===== config.mk =====
export PLATFORM = ihp-sg13g2
export DESIGN_NAME = fifo_stream_reader
export DESIGN_NICKNAME = d
export VERILOG_FILES = /design/src/rtl/fifo_stream_reader.sv
export SDC_FILE = /design/constraint.sdc
export NUM_CORES = 1
export LEC_CHECK = 0
export BUFFER_PORTS_ARGS = -buffer_cell sg13g2_buf_2
export CAP_MARGIN = 20
export CORE_MARGIN = 20
export CORE_UTILIZATION = 56
export DETAILED_ROUTE_END_ITERATION = 10
export PLACE_DENSITY = 0.81
export SYNTH_ARGS = -nofsm -noshare
export SYNTH_HDL_FRONTEND = slang
export SYNTH_SLANG_ARGS = --single-unit

===== constraint.sdc =====
create_clock -name clk -period 1.3 [get_ports clk]
set_clock_uncertainty 0.15 [all_clocks]
set_input_delay 0.065 -clock clk [delete_from_list [all_inputs] [get_ports clk]]
set_output_delay 0.065 -clock clk [all_outputs]
set_load 0.005 [all_outputs]

===== src/rtl/fifo_stream_reader.sv =====
// Read-side adapter for a registered-read FIFO. It prefetches into a 2-entry
// buffer and presents the beats as a valid/ready stream, in FIFO order.
module fifo_stream_reader #(
  parameter type T = logic [31:0]
) (
  input  logic       clk,
  input  logic       reset,
  output logic       fifo_read_en,
  input  T           fifo_read_data,
  input  logic       fifo_empty,
  input  logic       flush,
  output logic       out_valid,
  output T           out_data,
  input  logic       out_ready,
  output logic [1:0] occupancy
);

  localparam int unsigned DEPTH = 2;
  localparam int unsigned LVL_W = 3;

  T                 mem_q [DEPTH];
  T                 mem_n [DEPTH];
  logic             head_q;
  logic             head_n;
  logic             tail_q;
  logic             tail_n;
  logic [1:0]       held_q;
  logic [1:0]       held_n;
  logic             inflight_q;
  logic             pop;
  logic [LVL_W-1:0] level;
  T                 out_data_n;

  // Entries committed after this cycle (held + in-flight - pop) bound the read strobe.
  always_comb begin
    pop          = out_valid & out_ready;
    level        = LVL_W'(held_q) + LVL_W'(inflight_q) - LVL_W'(pop);
    fifo_read_en = ~reset & ~flush & ~fifo_empty & (level < LVL_W'(DEPTH));

    mem_n  = mem_q;
    head_n = head_q;
    tail_n = tail_q;
    held_n = level[1:0];

    if (pop) begin
      head_n = ~head_q;
    end
    if (inflight_q) begin
      mem_n[tail_q] = fifo_read_data;
      tail_n        = ~tail_q;
    end
    // Flush drops held entries and the beat arriving this cycle.
    if (flush) begin
      held_n = 2'd0;
      head_n = 1'b0;
      tail_n = 1'b0;
    end

    out_data_n = mem_n[head_n];
  end

  always_ff @(posedge clk) begin
    if (reset) begin
      mem_q      <= '{default: '0};
      head_q     <= 1'b0;
      tail_q     <= 1'b0;
      held_q     <= 2'd0;
      inflight_q <= 1'b0;
      out_valid  <= 1'b0;
      out_data   <= '0;
    end else begin
      mem_q      <= mem_n;
      head_q     <= head_n;
      tail_q     <= tail_n;
      held_q     <= held_n;
      inflight_q <= fifo_read_en;
      out_valid  <= (held_n != 2'd0);
      out_data   <= out_data_n;
    end
  end

  assign occupancy = held_q;

endmodule


==> impl_metrics.ini, run 1 <==
[synthesis]
netlist_top_cells_area = dfrbpq_1, mux2_1, a22oi_1
syn_inst = 386
synth_area_um2 = 8040
yosys_warnings = 1
synth_cell_type_count = 27
syn_area_per_cell_um2 = 20.8
post-synth-top-area-cell = dfrbpq_1
ys_seq_area_share_pct = 62.2
synth_top_area_share_pct = 62.2
ys_ff_latch = 102

[drt]
vias = 3276
drtIter0Drc = 128
drt-pass1-iter-count = 4
route.detailed.drc = 0
ant_nets = 0
viasPerCell = 5.02
drt_wl_total_um = 14600
wl_per_cell_um = 22.3

[cts]
cts_buffers = 17
cts.sinks = 102
clock_latency_ns = 0.34
cts.clk_slew.worst_paths_ns = 0.04
clock_path_buffers = 2
cts-root-buf = buf_4
htree_num_levels = 4
cts_tree = done

[worst_setup_path]
path_class = register to output port
critPathMaxStageDelay_ns = 0.20
worstSetupEndpointType = output port
cp_max_fo = 5
startpoint_type = register
cp_slowest_cell = dfrbpq_2
arrival_ns = 1.04
required_ns = 1.09
crit_path_cell_trace = nand2_2 > and2_1 > o21ai_1 > and3_1 > buf_2

[sta]
setup_viol = 0
fmax_mhz = 797
drv_fanout = 1
finalCritPeriodShare_pct = 96.6
hold_viol = 0
layout_min_cycle_time_ns = 1.26
drv_slew = 0
slew_headroom_pct = 92.1
rsz0062_at_grt = true
worstMarginPinSlew_ns = 0.197

[die]
die_area_um2 = 25500
tap_cells = 0
row_count = 30
die_h_um = 160
die_x_um = 160
top_level_ports = 73
start_util_pct = 59.3
core-area_um2 = 13600

[layout]
drive_gt1_share_pct = 17.8
diodes = 0
final_cells = 653
nets = 682
syn_to_final_growth_pct = 32.4

[power]
cellPowerDensity_nw_per_um2 = 608
p_leak_nw = 263
irDropWorstVdd_mv = 10.7
total_power_mw = 6.46

[placement]
gp_congestion = 0.507
post-place-cells = 575
port_buffers = 72
hpwl_um = 10500

[outcome]
violations = max-fanout violations
status = finished with violations

[global_routing]
grtUsageTotal_pct = 7.90
grt_pass1_vias = 3487
grt_pass1_wl_um = 23100
grt_overflow = 0
grt_max_degree = 17
antenna_found_initial = 0

[min_path]
hold_class = input port to register

[run]
max_cap_viol_count = 0
## worst paths after layout
check | from | to | slack [ns] | cells past startpoint
worst max register to register | inflight_q | out_data[5] | 0.06 | 6
worst min register to register | mem_q[19] | mem_q[19] | 0.18 | 2
worst min-delay path | reset | mem_q[19] | 0.06 | 4
worst max-delay path | out_valid | fifo_read_en | 0.04 | 5
## logic make-up after synthesis
family	Yosys count	share of synthesized area, %
xor+xnor	4	0.723
buf+inv	61	8.54
compound gates	69	8.57
mux	33	7.45
simple gates	116	12.4
flops	102	62.2
other cells	1	0.0903
## cell usage in the layout, fill, tap and decap left out
cell and instances:
buf_1 29, nor2b_2 1, nor2_2 1, nand2b_1 33
a21oi_1 33, inv_1 44, a221oi_1 1, o21ai_1 3
nand2_2 1, buf_2 79, dlygate4sd2_1 1, dlygate4sd3_1 46
mux2_1 33, tiehi 102, buf_8 21, xor2_1 3
nand2_1 1, nor2_1 37, dfrbpq_2 4, nand3_1 1
buf_4 7, dfrbpq_1 98, nor3_2 1, or2_1 2
xnor2_1 1, and2_1 34, a22oi_1 32, nor4_2 1
and3_1 2, nor3_1 1
## metrics by stage
stage	TNS, ns	cell area, um^2	util, %	setup WS, ns	hold slack [ns]
2_1_floorplan	0	8770	-	0.255	0.0556
3_3_place_gp	0	9340	68.9	0.151	0.116
3_5_place_dp	0	9340	68.9	0.0992	0.125
4_1_cts	0	10600	78.4	0.0255	0.0484
5_1_grt	-0.0408	10600	78.5	-0.0408	0.0725
6_report	0	10600	78.5	0.0446	0.0590
## metal layers
| layer | GRT usage [%] | share of wire [%] | routed length (um) | up-vias |
|---|---|---|---|---|
| Metal4 | 0.0882 | 1.8 | 269 | 2 |
| Metal2 | 21.4 | 59 | 8570 | 1452 |
| Metal1 | - | - | - | 1775 |
| Metal5 | 0 | 0.014 | 2 | - |
| Metal3 | 11.3 | 39 | 5720 | 47 |
## power breakdown
part	switching [mW]	total [mW]	internal, mW
sequential	0.0181	4.36	4.35
combinational	0.162	0.387	0.225
clock	0.760	1.71	0.952
## cell type report
cell class,instances,area (um^2)
clock buffers,17,392
clock inverters,10,54.4
fillers,535,2920
repair buffers,166,1900
multi-input cells,222,2360
tie cells,102,740
flip-flops and latches,102,5000
inverters,34,185
## sequential cells by signal (all words and copies together) (netlist names)
name,cells
inflight_q,1
occupancy,2
out_data,32
mem_q,64
tail_q,1
head_q,1
out_valid,1
## worst max-delay path: cells and delay by family, from the launching register on
| family | cells | cell delay, ns |
|---|---|---|
| flip-flops | 1 | 0.20 |
| AND/OR/NAND/NOR | 3 | 0.33 |
| buffers and inverters | 1 | 0.08 |
| AO/OA/AOI/OAI | 1 | 0.10 |
## synthesized netlist by cell type, drive strengths merged
library cell,instances
a21oi,33
a221oi,1
a22oi,32
and2,34
and3,2
buf,27
dfrbpq,102
inv,34
mux2,33
nand2,2
nand2b,33
nand3,1
nor2,38
nor2b,1
nor3,2
nor4,1
o21ai,3
or2,2
tiehi,1
xnor2,1
xor2,3
## timing repair
item / 4_1_cts / 5_1_grt
endpoints found under the hold margin: 101 / 0
pin swaps: 2 / 4
gates resized for setup: 5 / 7
setup buffers: 4 / 0
hold buffers: 47 / 0
endpoints found under the setup margin: 1 / 16
(Power assumes the default switching activity.)
==> run 2: changes to the inputs <==
--- a/config.mk
+++ b/config.mk
@@ -5,12 +5,13 @@
 export SDC_FILE = /design/constraint.sdc
 export NUM_CORES = 1
 export LEC_CHECK = 0
+export ABC_AREA = 1
 export BUFFER_PORTS_ARGS = -buffer_cell sg13g2_buf_2
 export CAP_MARGIN = 20
 export CORE_MARGIN = 20
 export CORE_UTILIZATION = 56
 export DETAILED_ROUTE_END_ITERATION = 10
-export PLACE_DENSITY = 0.81
+export PLACE_DENSITY = 0.82
 export SYNTH_ARGS = -nofsm -noshare
 export SYNTH_HDL_FRONTEND = slang
 export SYNTH_SLANG_ARGS = --single-unit
==> constraint.sdc (replaced) <==
create_clock -name clk -period 1.4 [get_ports clk]
set_clock_uncertainty 0.15 [all_clocks]
set_input_delay 0.07 -clock clk [delete_from_list [all_inputs] [get_ports clk]]
set_output_delay 0.07 -clock clk [all_outputs]
set_load 0.005 [all_outputs]
==> run 2 against run 1 <==
Compared with the run above: the flow still finishes with violations (max-fanout violations); register-to-register slack better by 0.05 ns; synthesized cell count up 18%; clock power down 8%; power down 7.9%; hold slack better by 0.080 ns; critical path type is now register to register; largest power group unchanged.
==> impl_metrics.ini, run 2 <==
[die]
row_count = 30
top_level_ports = 73
die_h_um = 158
start_util_pct = 58.2
core-area_um2 = 13300
tap_cells = 0
die_area_um2 = 24800
die_x_um = 158

[synthesis]
ys.flop_type = dfrbpq_1
netlist_top_cells_area = dfrbpq_1, nand2_1, nor2_1
yosysMostFrequentCell = dfrbpq_1
synth_area_um2 = 7730
post-synth-top-area-cell = dfrbpq_1
ys_top_cells_by_count = dfrbpq_1, inv_1, nand2_1, nor2_1, a21oi_1
synth_top_area_share_pct = 64.6
ys_ff_latch = 102
syn_area_per_cell_um2 = 17.0
ys_seq_area_share_pct = 64.6
syn_inst = 456
yosys_warnings = 1
synth_cell_type_count = 18

[power]
power_frac_comb_pct = 5.3
power_frac_clock_pct = 26.5
switching_share_pct = 14.7
power.internal_mw = 5.08
switchingPower_mw = 0.878
pwr-share-seq_pct = 68.2
irDropWorstVdd_mv = 7.84
cellPowerDensity_nw_per_um2 = 575
total_power_mw = 5.95
p_leak_nw = 254

[cts]
clock_path_buffers = 2
cts_tree = done
cts_buffers = 17
clock_latency_ns = 0.33
cts-root-buf = buf_4
htree_num_levels = 4
cts.sinks = 102
cts.clk_slew.worst_paths_ns = 0.04

[drt]
drtIter0Drc = 146
wl_metal4_um = 607
viasPerCell = 4.96
vias = 3549
ant_nets = 0
wl_per_cell_um = 20.7
wl_metal3_um = 5850
drt_wl_total_um = 14800
wl_metal2_um = 8330
route.detailed.drc = 0
drt-pass1-iter-count = 4

[layout]
final_cell_mix = tiehi, dfrbpq_1, inv_1
final_cells = 715
largest_register_ffs = 64
diodes = 0
final_common_cell = tiehi
regMostFlops = mem_q
nets = 744
syn_to_final_growth_pct = 33.8
drive_gt1_share_pct = 14.3
fin_area_um2 = 10400

[placement]
place_area_um2 = 9250
hpwl_um = 10800
port_buffers = 72
place_ws_ns = 0.154
post-place-cells = 646
gp_congestion = 0.515

[global_routing]
grt_overflow = 0
grt_pass1_vias = 3730
grt_max_degree = 17
antenna_found_initial = 0
grtUsageTotal_pct = 8.37
grt_pass1_wl_um = 23500

[outcome]
violations = max-fanout violations
status = finished with violations

[worst_setup_path]
startpoint_type = register
path_class = register to register
worstSetupEndpointType = register
required_ns = 1.46
arrival_ns = 1.35
cp_max_fo = 4

[sta]
finalCritPeriodShare_pct = 92.5
layout_min_cycle_time_ns = 1.29
worstMarginPinSlew_ns = 0.224
setup_slack_ns = 0.106
setup_viol = 0
tns_ns = 0
slew_headroom_pct = 91.0
drv_slew = 0
hold_viol = 0
fmax_mhz = 773
drv_fanout = 1

[min_path]
hold_class = input port to register

[run]
max_cap_viol_count = 0
run 2: final cells by class:
type	instances	area, um^2
clock inverters	10	54.4
tie cells	102	740
repair buffers	158	1630
fillers	542	2930
inverters	72	397
clock buffers	17	392
flip-flops and latches	102	5000
multi-input cells	254	2140
run 2: what timing repair did:
| item | in CTS | in global routing |
|---|---|---|
| hold endpoints to repair | 101 | 0 |
| hold buffers | 37 | 0 |
| setup buffers | 0 | 5 |
| endpoints found under the setup margin | 0 | 1 |
| gates resized for setup | 0 | 5 |
run 2: through the flow:
step / utilization, % / hold slack [ns]
final: 77.9 / 0.138
after floorplan: - / 0.0433
after global placement: 69.6 / 0.109
after detailed placement: 69.6 / 0.118
after global routing: 77.9 / 0.129
after CTS: 77.6 / 0.127
run 2: power by group through the flow:
stage	clock network, mW	registers (mW)	logic [mW]
3_5_place_dp	0	4.10	0.244
6_report	1.58	4.06	0.318
4_1_cts	1.60	4.06	0.309
3_3_place_gp	0	4.10	0.237
2_1_floorplan	0	4.10	0.133
5_1_grt	1.70	4.06	0.357
run 2: critical path, stage by stage (launching register included):
cell and delay, ns:
dfrbpq_2 0.21, inv_4 0.04, nand3_1 0.11, buf_1 0.10
buf_1 0.06, buf_1 0.06, buf_1 0.06, buf_1 0.07
xnor2_1 0.10, nand2_1 0.05, nand3_1 0.10, nand2_1 0.06
run 2: path summary, 6_finish.rpt:
| check | slack [ns] | end | cells past startpoint | startpoint |
|---|---|---|---|---|
| worst max-delay path | 0.11 | out_valid | 11 | inflight_q |
| worst min-delay path | 0.14 | mem_q[1] | 3 | reset |
| worst min register to register | 0.17 | tail_q | 2 | tail_q |
| worst max register to register | 0.11 | out_valid | 11 | inflight_q |
run 2: cells by family after synthesis:
group / synth area share, %
simple gates: 15.2
flops: 64.6
buf+inv: 7.74
compound gates: 12.0
xor+xnor: 0.375
other cells: 0.0938
run 2: layer usage:
layer,up-vias,GRT usage (%),part of all wire [%]
Metal4,0,0.0187,4.1
Metal1,1925,-,-
Metal5,-,0,0
Metal2,1521,22.8,56
Metal3,103,12.0,40
==> run 3: changes to the inputs <==
--- a/config.mk
+++ b/config.mk
@@ -5,13 +5,12 @@
 export SDC_FILE = /design/constraint.sdc
 export NUM_CORES = 1
 export LEC_CHECK = 0
-export ABC_AREA = 1
 export BUFFER_PORTS_ARGS = -buffer_cell sg13g2_buf_2
 export CAP_MARGIN = 20
 export CORE_MARGIN = 20
 export CORE_UTILIZATION = 56
 export DETAILED_ROUTE_END_ITERATION = 10
-export PLACE_DENSITY = 0.82
+export PLACE_DENSITY = 0.81
 export SYNTH_ARGS = -nofsm -noshare
 export SYNTH_HDL_FRONTEND = slang
 export SYNTH_SLANG_ARGS = --single-unit
==> run 3 against run 2 <==
Compared with the run above: the run still ends with max-fanout violations unresolved; critical path depth decreased by 6; combinational power increased by 3%; first-iteration DRC count is 6.8% higher; sequential cell count did not move; sequential power hardly changed; via count decreased by 10%; wire length shrank 5.3%; clock power about the same; largest power group unchanged.
==> impl_metrics.ini, run 3 (synthesis gave the netlist of run 1 again) <==
[outcome]
status = finished with violations
violations = max-fanout violations

[worst_setup_path]
timing.critical_path.buf_inv = 2
crit_path_cell_trace = buf_2 > nor4_1 > nor3_2 > and3_1 > buf_2
rr_endpoint = out_data[16]
required_ns = 1.18
arrival_ns = 1.09
ff2ff_path_depth = 6
cp_slowest_cell = nor4_1
reg2reg_slack_ns = 0.13
crit-reg2reg-launch = out_valid
critPathMaxStageDelay_ns = 0.20
startpoint_type = register
worstSetupEndpointType = output port
cp_max_fo = 8
path_class = register to output port
crit_path_frequent_cell = buf_2
crit_family = simple AND/OR/NAND/NOR gates

[placement]
place_area_um2 = 9280
port_buffers = 72
place_ws_ns = 0.129
gp_congestion = 0.502
hpwl_um = 10400

[cts]
cts-root-buf = buf_4
cts.sinks = 102
cts_buffers = 17
clock_latency_ns = 0.34
cts_setup_buffers = 0
cts.clk_slew.worst_paths_ns = 0.04
htree_num_levels = 4
clock_path_buffers = 2
cts_tree = done

[drt]
ant_nets = 0
viasPerCell = 5.03
wl_per_cell_um = 22.1
drt_wl_total_um = 14000
route.detailed.drc = 0
drt-pass1-iter-count = 4
vias = 3188
drtIter0Drc = 156

[global_routing]
antenna_found_initial = 0
grtUsageTotal_pct = 7.62
grt_max_degree = 17
grt_pass1_vias = 3352
grt_overflow = 0
grt_pass1_wl_um = 22200

[sta]
slew_headroom_pct = 92.2
worstMarginPinSlew_ns = 0.196
fmax_mhz = 762
setup_slack_ns = 0.0875
finalCritPeriodShare_pct = 93.7
layout_min_cycle_time_ns = 1.31
drv_fanout = 1
hold_viol = 0
drv_slew = 0
setup_viol = 0
rsz0062_at_grt = true

[layout]
syn_to_final_growth_pct = 28.5
nets = 663
n_fill_cell = 553
final_cell_mix = dfrbpq_1, tiehi, buf_2
regMostFlops = mem_q
diodes = 0
largest_register_ffs = 64
fin_area_um2 = 10300
drive_gt1_share_pct = 16.9

[min_path]
hold_class = input port to register
hold_path_depth = 3
hold_end = mem_q[3]
hold_path.startpoint = reset

[run]
max_cap_viol_count = 0

[die]
row_count = 30
start_util_pct = 59.3
die_x_um = 160
core-area_um2 = 13600
die_area_um2 = 25500
die_h_um = 160
tap_cells = 0
top_level_ports = 73

[power]
cellPowerDensity_nw_per_um2 = 577
p_leak_nw = 278
irDropWorstVdd_mv = 12.0
==> run 3: repair_timing <==
| action | 4_1_cts | 5_1_grt |
|---|---|---|
| hold buffers | 36 | 0 |
| endpoints found under the setup margin | 0 | 7 |
| gates resized for setup | 0 | 3 |
| hold endpoints to repair | 101 | 0 |
==> run 3: metrics by stage <==
step,hold slack (ns),power (mW),util [%],cells,TNS [ns]
final,0.136,5.96,76.2,634,0
after detailed placement,0.119,4.35,68.5,571,0
after global placement,0.117,4.35,68.5,571,0
after floorplan,0.0606,4.26,-,487,0
after global routing,0.134,6.12,76.2,634,-0.0209
after CTS,0.130,5.98,76.1,634,0
==> run 3: final cells by class <==
class | count | area, um^2 | share of cell area, %
clock buffer | 17 | 392 | 3.79
sequential | 102 | 5000 | 48.4
timing repair buffer | 147 | 1610 | 15.5
clock inverter | 10 | 54.4 | 0.527
multi-input combinational | 222 | 2350 | 22.8
tie | 102 | 740 | 7.17
inverter | 34 | 185 | 1.79
==> run 3: worst max path at each step <==
stage,start,to,slack (ns),cells past startpoint
final,inflight_q,fifo_read_en,0.09,5
after global routing,inflight_q,fifo_read_en,-0.02,5
after CTS,inflight_q,fifo_read_en,0.003,5
after detailed placement,out_valid,out_data[19],0.13,6
after global placement,out_valid,out_data[15],0.18,6
after floorplan,out_valid,out_data[10],0.36,6
==> run 3: where the power goes <==
group | total [mW] | internal (mW) | switching [mW]
logic | 0.328 | 0.184 | 0.144
registers | 4.05 | 4.03 | 0.0155
clock network | 1.58 | 0.884 | 0.695
==> run 3: worst reg2reg max path, stage delays in order (launching register included) <==
cell and delay, ns:
dfrbpq_1 0.20, nand2_2 0.12, xor2_1 0.14, or2_1 0.13
buf_1 0.14, buf_2 0.16, a22oi_1 0.10
==> run 3: layer usage <==
layer	GRT usage, %	routed length, um	up-vias
Metal5	0	0	-
Metal4	0	474	0
Metal3	11.2	5660	79
Metal2	20.4	7860	1371
Metal1	-	-	1738
